<file path="src/rtl/clock_generator_pkg.sv">
// Purpose: shared defaults and constants for the programmable clock divider.
// Latency: n/a (declarations only).
// Backpressure: n/a.
package clock_generator_pkg;

    // Width of the half-period counter and of cfg_half.
    localparam int CG_CNT_W        = 16;
    // Half period in reference cycles after reset (period of 10 cycles).
    localparam int CG_DEFAULT_HALF = 5;
    // Width of the rising-edge counter.
    localparam int CG_COUNT_W      = 32;
    // Smallest legal half period; a requested 0 is promoted to this.
    localparam int CG_MIN_HALF     = 1;

endpackage

</file>
<file path="src/rtl/half_period_counter.sv">
// Purpose: counts reference cycles within one half period and flags the terminal count.
// Latency: wrap is combinational from the registered count; count updates every clk.
// Backpressure: none; run low parks the count at 0.
//
// Ports:
//   clk, reset - reference clock, synchronous active-high reset
//   run        - count while high, hold at 0 while low
//   half       - active half period (always >= 1)
//   wrap       - high in the cycle where cnt == half-1 while running
module half_period_counter
    import clock_generator_pkg::*;
#(
    parameter int CNT_W = CG_CNT_W
) (
    input  logic             clk,
    input  logic             reset,
    input  logic             run,
    input  logic [CNT_W-1:0] half,
    output logic             wrap
);

    logic [CNT_W-1:0] cnt;

    assign wrap = run && (cnt == (half - CNT_W'(CG_MIN_HALF)));

    always_ff @(posedge clk) begin
        if (reset) begin
            cnt <= '0;
        end else if (!run || wrap) begin
            cnt <= '0;
        end else begin
            cnt <= cnt + CNT_W'(1);
        end
    end

endmodule

</file>
<file path="src/rtl/clock_generator.sv">
// Purpose: programmable 50% duty-cycle clock divider with edge strobes and a rise counter.
// Latency: all outputs registered; a new half period takes effect at the next 1->0 boundary.
// Backpressure: cfg_ready low while one configuration is pending; further offers wait.
//
// Ports:
//   clk, reset            - reference clock, synchronous active-high reset
//   enable                - run/stop request; a high phase in progress always completes
//   cfg_valid/cfg_ready   - handshake for a new half period on cfg_half (0 treated as 1)
//   clock                 - divided clock
//   rise_tick, fall_tick  - one-cycle strobes in the first cycle of each high / low phase
//   cycle_count           - number of clock rising edges since reset, wraps
module clock_generator
    import clock_generator_pkg::*;
#(
    parameter int CNT_W        = CG_CNT_W,
    parameter int DEFAULT_HALF = CG_DEFAULT_HALF,
    parameter int COUNT_W      = CG_COUNT_W
) (
    input  logic               clk,
    input  logic               reset,
    input  logic               enable,
    input  logic               cfg_valid,
    input  logic [CNT_W-1:0]   cfg_half,
    output logic               cfg_ready,
    output logic               clock,
    output logic               rise_tick,
    output logic               fall_tick,
    output logic [COUNT_W-1:0] cycle_count
);

    localparam logic [CNT_W-1:0] RESET_HALF =
        (DEFAULT_HALF < CG_MIN_HALF) ? CNT_W'(CG_MIN_HALF) : CNT_W'(DEFAULT_HALF);

    logic [CNT_W-1:0] half;
    logic [CNT_W-1:0] pend_half;
    logic             pend_vld;
    logic [CNT_W-1:0] cfg_half_clamped;
    logic             run;
    logic             wrap;
    logic             cfg_fire;
    logic             cfg_apply;

    // A high phase always runs to completion, so the divider keeps going
    // while clock is high even after enable drops.
    assign run = enable | clock;

    assign cfg_ready        = ~pend_vld;
    assign cfg_fire         = cfg_valid & ~pend_vld;
    assign cfg_half_clamped = (cfg_half == '0) ? CNT_W'(CG_MIN_HALF) : cfg_half;

    // Swap the ratio only where the count restarts from 0: on the 1->0
    // toggle, or whenever the divider is parked.
    assign cfg_apply = pend_vld & ((wrap & clock) | ~run);

    half_period_counter #(
        .CNT_W (CNT_W)
    ) u_half_period_counter (
        .clk   (clk),
        .reset (reset),
        .run   (run),
        .half  (half),
        .wrap  (wrap)
    );

    always_ff @(posedge clk) begin
        if (reset) begin
            clock       <= 1'b0;
            rise_tick   <= 1'b0;
            fall_tick   <= 1'b0;
            cycle_count <= '0;
            half        <= RESET_HALF;
            pend_half   <= RESET_HALF;
            pend_vld    <= 1'b0;
        end else begin
            rise_tick <= wrap & ~clock;
            fall_tick <= wrap & clock;
            if (wrap) begin
                clock <= ~clock;
            end
            if (wrap && !clock) begin
                cycle_count <= cycle_count + COUNT_W'(1);
            end
            // Apply and capture are exclusive: capture needs the slot empty,
            // apply needs it full.
            if (cfg_apply) begin
                half     <= pend_half;
                pend_vld <= 1'b0;
            end else if (cfg_fire) begin
                pend_half <= cfg_half_clamped;
                pend_vld  <= 1'b1;
            end
        end
    end

endmodule

</file>
<file path="config.mk">
export PLATFORM = asap7
export DESIGN_NAME = clock_generator
export DESIGN_NICKNAME = d
export VERILOG_FILES = /design/src/rtl/clock_generator_pkg.sv /design/src/rtl/half_period_counter.sv /design/src/rtl/clock_generator.sv
export SDC_FILE = /design/constraint.sdc
export NUM_CORES = 1
export LEC_CHECK = 0
export BUFFER_PORTS_ARGS = -buffer_cell BUFx2_ASAP7_75t_R
export CAP_MARGIN = 20
export CORE_MARGIN = 2
export CORE_UTILIZATION = 55
export CORNER = WC
export CTS_CLUSTER_SIZE = 20
export DETAILED_ROUTE_END_ITERATION = 12
export GPL_ROUTABILITY_DRIVEN = 1
export PLACE_DENSITY = 0.79
export SLEW_MARGIN = 5
export SYNTH_ARGS = -nofsm -noshare
export SYNTH_HDL_FRONTEND = slang
export SYNTH_HIERARCHICAL = 1
export SYNTH_MINIMUM_KEEP_SIZE = 0
export SYNTH_SLANG_ARGS = --single-unit
</file>
<file path="constraint.sdc">
# times in ps, capacitances in fF
create_clock -name clk -period 1080 [get_ports clk]
set_input_delay 108 -clock clk [delete_from_list [all_inputs] [get_ports clk]]
set_output_delay 108 -clock clk [all_outputs]
set_load 1 [all_outputs]
</file>
======== After elaboration in Yosys (flattened, before gate mapping) ========
Cells that the tools add are included.
word-level totals
  bits in registers ....................... 84
  latch bits .............................. 0
  RAM bits ................................ 0
  ROM bits ................................ 0
  bits of input ports ..................... 20
  output and inout bits ................... 36
  logic and storage cells ................. 32
  memories kept ........................... 0
cells by class
  $add $sub $neg .......................... 3
  multipliers ............................. 0
  div/mod/pow operators ................... 0
  magnitude comparators ................... 0
  equal/unequal tests ..................... 1
  shifts and indexed selects .............. 0
  muxes and demuxes ....................... 1
  bitwise logic cells ..................... 10
  reduce and logical (&&, ||, !) cells .... 9
operators by type and width
  cell                   number
  $add 32x1->32 const B  1
  $add 16x1->16 const B  1
  $eq 16x16->1           1
  $logic_not 16->1       1
  $mux 16                1
  $sub 16x1->16 const B  1
  $and 1x1->1            4
  $not 1->1              4
  $reduce_or 2->1        2
  $logic_and 1x1->1      2
  $logic_not 1->1        2
  $or 1x1->1             2
  $reduce_and 2->1       1
  $logic_or 1x1->1       1

======== Logic depth before layout (Yosys ltp) ========
Gate-level depths: netlist of the first run.
  depth in word-level cells ............... 8
  gate-level depth with buffers ........... 16
  gate-level depth less buffers ........... 11

======== Cells and area by module ========
Netlist of the first run, hierarchy kept.
modules (own cells, without submodules)
  module               times used  cells an instance  area an instance (um^2)  sequential area each (um^2)
  clock_generator      1           427                51.949                   19.829
  half_period_counter  1           135                17.788                   4.666

======== Worst setup path before layout of the first run ========
Ideal clock, no wire load.
  path kind ............................... register to register
  start point ............................. register half[0]
  end point ............................... register cycle_count[29]
  library setup time ...................... 30.0 ps
  arrival time ............................ 779.3 ps
  data required time ...................... 1050.0 ps
  path slack .............................. 270.8 ps
  cell stages (with the launch flop) ...... 16
  path buffers ............................ 4
  cell sequence ........................... DFFHQNx1 -> INVx1 -> OR5x1 -> BUFx6f -> OR3x1 -> XNOR2x1 -> OR4x1 -> OR5x1 -> BUFx3 -> BUFx6f -> INVx2 -> NAND2x1 -> BUFx8 -> OR5x1 -> OR5x1 -> OAI21x1
on the way
  longest elaborated chain between the ends .. 4
RTL lines
  item                    line                       RTL
  from (decl)             clock_generator.sv:34      logic [CNT_W-1:0] half;
  from (signal assigned)  clock_generator.sv:86      half <= pend_half;
  $sub 16x1->16           half_period_counter.sv:24  assign wrap = run && (cnt == (half - CNT_W'(CG_MIN_HALF)));
  $eq 16x16->1            half_period_counter.sv:24
  $logic_and 1x1->1       half_period_counter.sv:24
  net wrap                clock_generator.sv:39      logic wrap;
  $logic_and 1x1->1       clock_generator.sv:80      if (wrap && !clock) begin
  to (signal assigned)    clock_generator.sv:81      cycle_count <= cycle_count + COUNT_W'(1);
  to (decl)               clock_generator.sv:28      output logic [COUNT_W-1:0] cycle_count
The timed path passes the listed nets, and every way through them passes these cells.
A chain may end at the register's enable or synchronous reset.

======== Worst setup path in the final report of the first run ========
Ends and elaborated chain as after synthesis.

==> results of run 1 <==
-- cell usage in the layout, fill, tap and decap left out, drive strengths merged --
cell     n
INV     88
DFFHQN  84
BUF     68
OR4     43
OR3     35
OR2     35
NAND2   33
AND3    33
OA211   32
OAI21   16
XNOR2   16
NOR2    14
XOR2    14
OR5     13
AO21    11
NOR3    10
AND2     9
AND4     9
AO31     5
AOI21    4
AND5     3
OA31     2
NAND3    2
OA21     1
AO221    1
-- metrics by stage --
| stage | total power, mW | area, um2 |
|---|---|---|
| finish | 0.134 | 73.4 |
| global placement | 0.0940 | 71.8 |
| floorplan | 0.0939 | 69.7 |
| detailed placement | 0.0943 | 71.8 |
| CTS | 0.135 | 73.4 |
| global route | 0.138 | 73.4 |
-- per-layer routing --
metal | GRT usage [%] | wire length, um | part of all wire (%) | up-vias
M1 | - | - | - | 1921
M2 | 15.6 | 534 | 43 | 2512
M3 | 12.2 | 568 | 46 | 248
M4 | 2.03 | 104 | 8.4 | 38
M5 | 2.40 | 33 | 2.7 | 3
M6 | 0 | 2 | 0.16 | 0
M7 | 0 | 0 | 0 | -
-- registers in the layout (all words and copies together) (netlist names) --
name,flops
u_half_period_counter/cnt,16
fall_tick,1
pend_half,16
cycle_count,32
clock,1
pend_vld,1
rise_tick,1
half,16
-- cell type report --
cell class | instances | area, um2
Sequential cell | 84 | 24.5
Clock inverter | 5 | 0.408
Fill cell | 639 | 50.3
Multi-Input combinational cell | 341 | 37.1
Timing Repair Buffer | 57 | 4.16
Tap cell | 82 | 2.39
Inverter | 83 | 3.66
Clock buffer | 11 | 1.24
-- kinds of logic (layout without fill, tap and decap cells) --
kind of cell           Yosys count  after routing  share of synthesized area, %
flip-flops                      84             84                          35.1
AO/OA/AOI/OAI                   72             72                          12.7
buffers and inverters          137            156                          11.7
XOR/XNOR                        30             30                          6.94
AND/OR/NAND/NOR                239            239                          33.5
-- worst paths after layout --
| check | start | endpoint | slack (ps) | depth (start not counted) |
|---|---|---|---|---|
| setup / recovery | half[0] | cycle_count[29] | 119 | 11 |
| hold / removal | reset | clock | 62 | 2 |
| setup reg to reg | half[0] | cycle_count[29] | 119 | 11 |
| hold reg to reg | pend_half[2] | half[2] | 103 | 2 |
-- power breakdown --
part | switching (mW) | leakage, nW | total, mW | internal (mW)
Clock | 0.0253 | 27.3 | 0.0432 | 0.0179
Combinational | 0.00692 | 669 | 0.0149 | 0.00729
Sequential | 0.00133 | 221 | 0.0763 | 0.0748
Total | 0.0335 | 917 | 0.134 | 0.100
==> impl_metrics.yaml, run 1 <==
run_status:
  status: "completed"
routing:
  viasPerCell: 7.12
  wire_per_inst_um: 1.88
  firstDrtPassIters: 4
  drc: 0
  routed_wl_um: 1240
  ant_nets: 0
  drtIter0Drc: 104
  vias: 4722
setup_path:
  worstPathMaxFanout: 20
  critPathCaptureType: "register"
  cp_slowest_stage_delay_ps: 140
  crit_path_top_delay_cell: "OR5x1"
  crit_top_cell: "OR5x1"
  crit_required_ps: 1152
  critical_path_class: "register to register"
  arrival_ps: 1033
  path_buf_inv: 2
  worstPathCellList: "INVx1, OR5x1, OR3x1, OR5x1, AND3x1, OR5x1, INVx2, NAND2x1, OR5x1, OR5x1, OAI21x1"
  path_delay_family: "simple AND/OR/NAND/NOR gates"
  critPathLaunchType: "register"
hold_path:
  worstHoldPathType: "input port to register"
sta:
  fin_hold_ws_ps: 62.2
  tightest_slew_ps: 260
  slew_viol_final: 0
  min_period_ps: 961
  setup_tns_ps: 0
  rsz0062_at_grt: "no"
  max_clock_freq_mhz: 1040
  slew_headroom_pct: 18.8
  period_share_pct: 89.0
  timing.final.hold_violations: 0
  setup_viol: 0
  finClkSkew_ps: 6.62
  worst_slack_ps: 119
cells_and_area:
  layout-drive-gt1-share_pct: 34.9
  num_antenna_cells: 0
  final_nets: 596
  syn_to_final_growth_pct: 5.29
  fin_util_pct: 59.3
  post_layout_nonfiller_instances: 663
power_and_ir_drop:
  p_leak_nw: 917
  peakVddDrop_v: 0.00108
  power_density_mw_per_mm2: 1830
die:
  dieArea_um2: 233
  core_area_um2: 124
  die_h_um: 15.3
  initial_core_util_pct: 56.4
  rows: 41
  io_pins: 56
  die_w_um: 15.3
yosys:
  synthArstFlopShare_pct: 0
  synth_commonest_cells: "84 x DFFHQNx1, 82 x INVx1, 44 x BUFx2"
  syn_inst: 562
  yosysTopAreaCellShare_pct: 35.1
  synth_area_um2: 69.7
  ys_types: 36
  yosys.area.top_type: "DFFHQNx1"
  synth.most_common_cell: "DFFHQNx1"
  ys_dominant_reg_cell: "DFFHQNx1"
  synth_warnings: 33
  synth_fp_nets: 582
  ys_ff_latch: 84
  ys_top_cells_by_area: "DFFHQNx1 35%, OA211x2 5.4%, OR4x1 5.3%, INVx1 5.1%, BUFx2 4.6%"
  avgSynthCellArea_um2: 0.124
  yosysSeqAreaShare_pct: 35.1
clocking:
  path_clk_slew_ps: 38
  cts_root_buffer: "BUFx4"
  cts_tree: "done"
  cts_resized: 0
  cts_setup_buffers: 0
  clock_path_buffers: 2
  clkLatencyLatePin_ps: 94
  cts_buffers: 9
  ctsHoldBuffers: 0
  htreeDepth: 3
  cts_sinks: 84
grt:
  grt_start_max_net_pins: 44
  grt.overflow.total: 0
  grt_pass1_wl_um: 2030
  grt_pass1_vias: 4339
  grt.total_usage_pct: 6.58
run:
  cap_viol_max_count: 0
placed_design:
  dp_hpwl_um: 947
  place_ws_ps: 130
  dpl.cell_count: 647
  place.gp.congestion: 0.568
  portBuffers: 55
No activity file was read; power rests on OpenSTA's default activity.
==> inputs of run 2 (changes only) <==
Settings changed: PLACE_DENSITY 0.79 to unset, PLACE_DENSITY_LB_ADDON set to 0.3.
==> run 2 against run 1 <==
Non-clock buffer count increased by 1. Combinational power about the same. Sequential cell count unchanged. Global-route usage about the same. Critical path depth unchanged. Cell count increased by 0.15%. Die area unchanged. First-iteration DRC count increased by 44%.
==> impl_metrics.yaml, run 2 (synthesized netlist as in run 1, its figures left out) <==
power_and_ir_drop:
  p_switching_uw: 33.6
  power_density_mw_per_mm2: 2090
  sw_frac_of_total_pct: 21.6
  pwr-share-comb_pct: 9.5
  p_leak_nw: 945
  clkPwrFrac_pct: 41.4
  p_int_uw: 121
  seqPwrFrac_pct: 49.1
  peakVddDrop_v: 0.00117
clocking:
  cts_buffers: 9
  path_clk_slew_ps: 38
  clkLatencyLatePin_ps: 95
  cts_setup_buffers: 0
  cts_sinks: 84
  clock_path_buffers: 2
  htreeDepth: 3
  cts_resized: 0
  cts_root_buffer: "BUFx4"
  ctsHoldBuffers: 0
  cts_tree: "done"
sta:
  slew_viol_final: 0
  max_clock_freq_mhz: 1140
  finClkSkew_ps: 5.99
  period_share_pct: 81.4
  setup_viol: 0
  min_period_ps: 879
  slew_headroom_pct: 18.5
  tightest_slew_ps: 261
  setup_tns_ps: 0
  rsz0062_at_grt: "no"
  timing.final.hold_violations: 0
routing:
  viasPerCell: 7.13
  drc: 0
  wire_per_inst_um: 1.87
  firstDrtPassIters: 3
  vias: 4737
  drtIter0Drc: 150
  ant_nets: 0
  routed_wl_um: 1240
cells_and_area:
  layout_common_cells: "84 x DFFHQNx1, 81 x INVx1, 59 x BUFx2"
  num_antenna_cells: 0
  layout_commonest_cell: "DFFHQNx1"
  final_nets: 597
  largest_reg_flops: 32
  layout-drive-gt1-share_pct: 35.1
  syn_to_final_growth_pct: 6.96
  post_layout_nonfiller_instances: 664
  regMostFlops: "cycle_count"
setup_path:
  rr_worst_depth: 11
  crit_path_end: "cycle_count[29]"
  critPathLaunchType: "register"
  crit_top_cell: "OR5x1"
  crit_path_top_delay_cell: "OR5x1"
  worstPathCellList: "INVx1, OR5x1, OR3x1, OR5x1, AND3x1, OR5x1, INVx2, NAND2x1, OR5x1, OR5x1, OAI21x1"
  worstSetupStartpoint: "half[0]"
  worstPathMaxFanout: 20
  r2r-end: "cycle_count[29]"
  critPathCaptureType: "register"
  critical_path_class: "register to register"
  arrival_ps: 952
  reg2reg_from: "half[0]"
  reg2reg_slack_ps: 201
  cp.depth: 11
  crit_required_ps: 1153
  path_delay_family: "simple AND/OR/NAND/NOR gates"
  path_buf_inv: 2
  cp_slowest_stage_delay_ps: 126
hold_path:
  worstHoldPathType: "input port to register"
  min_delay_path_depth: 2
die:
  rows: 41
  dieArea_um2: 233
  die_w_um: 15.3
  die_h_um: 15.3
  initial_core_util_pct: 56.4
  core_area_um2: 124
  io_pins: 56
grt:
  grt_pass1_wl_um: 2010
  grt.total_usage_pct: 6.56
  grt_pass1_vias: 4281
  grt_start_max_net_pins: 43
  grt.overflow.total: 0
placed_design:
  dpl.cell_count: 648
  dp_hpwl_um: 946
  portBuffers: 55
  place.gp.congestion: 0.565
run:
  cap_viol_max_count: 0
run_status:
  status: "completed"
## run 2: cell types whose count changed in the layout (fill, tap and decap cells not counted), sizes merged
cell,change
INV,-4
BUF,+5
## run 2: worst min-delay path by stage
stage	from	endpoint	slack (ps)
6_report	cfg_valid	pend_vld	60
5_1_grt	cfg_valid	pend_vld	50
4_1_cts	cfg_valid	pend_vld	56
3_5_place_dp	half[0]	half[0]	103
3_3_place_gp	half[0]	half[0]	104
2_1_floorplan	half[0]	half[0]	101
## run 2: routing by layer
layer,vias to the layer above,GRT usage (%),wire (um)
M1,1923,-,-
M2,2530,16.0,551
M3,249,11.7,551
M4,35,2.80,116
M5,0,1.71,22
M6,0,0,0
M7,-,0,0
## run 2: power by group through the flow
stage                     Sequential [mW]  Clock [mW]  Combinational [mW]
final                              0.0764      0.0645              0.0148
after global routing               0.0765      0.0677              0.0156
after CTS                          0.0764      0.0652              0.0148
after detailed placement           0.0794           0              0.0148
after global placement             0.0794           0              0.0146
after floorplan                    0.0791           0              0.0148
## run 2: cell type report
type                    instances  area (um2)
fillers                       655        49.1
repair buffers                 58        4.23
flip-flops and latches         84        24.5
well taps                      82        2.39
clock buffers                  15        2.62
clock inverters                 1       0.117
inverters                      83        3.66
multi-input cells             341        37.1
## run 2: stage by stage
step,cell area (um2),total power [mW],setup slack (ps),hold WS (ps),util [%]
after floorplan,69.7,0.0939,271,101,-
after global placement,71.9,0.0940,228,104,58.1
after detailed placement,71.9,0.0942,214,103,58.1
after CTS,74.6,0.156,208,56.4,60.3
after global routing,74.6,0.160,178,49.6,60.3
final,74.6,0.156,201,60.1,60.3
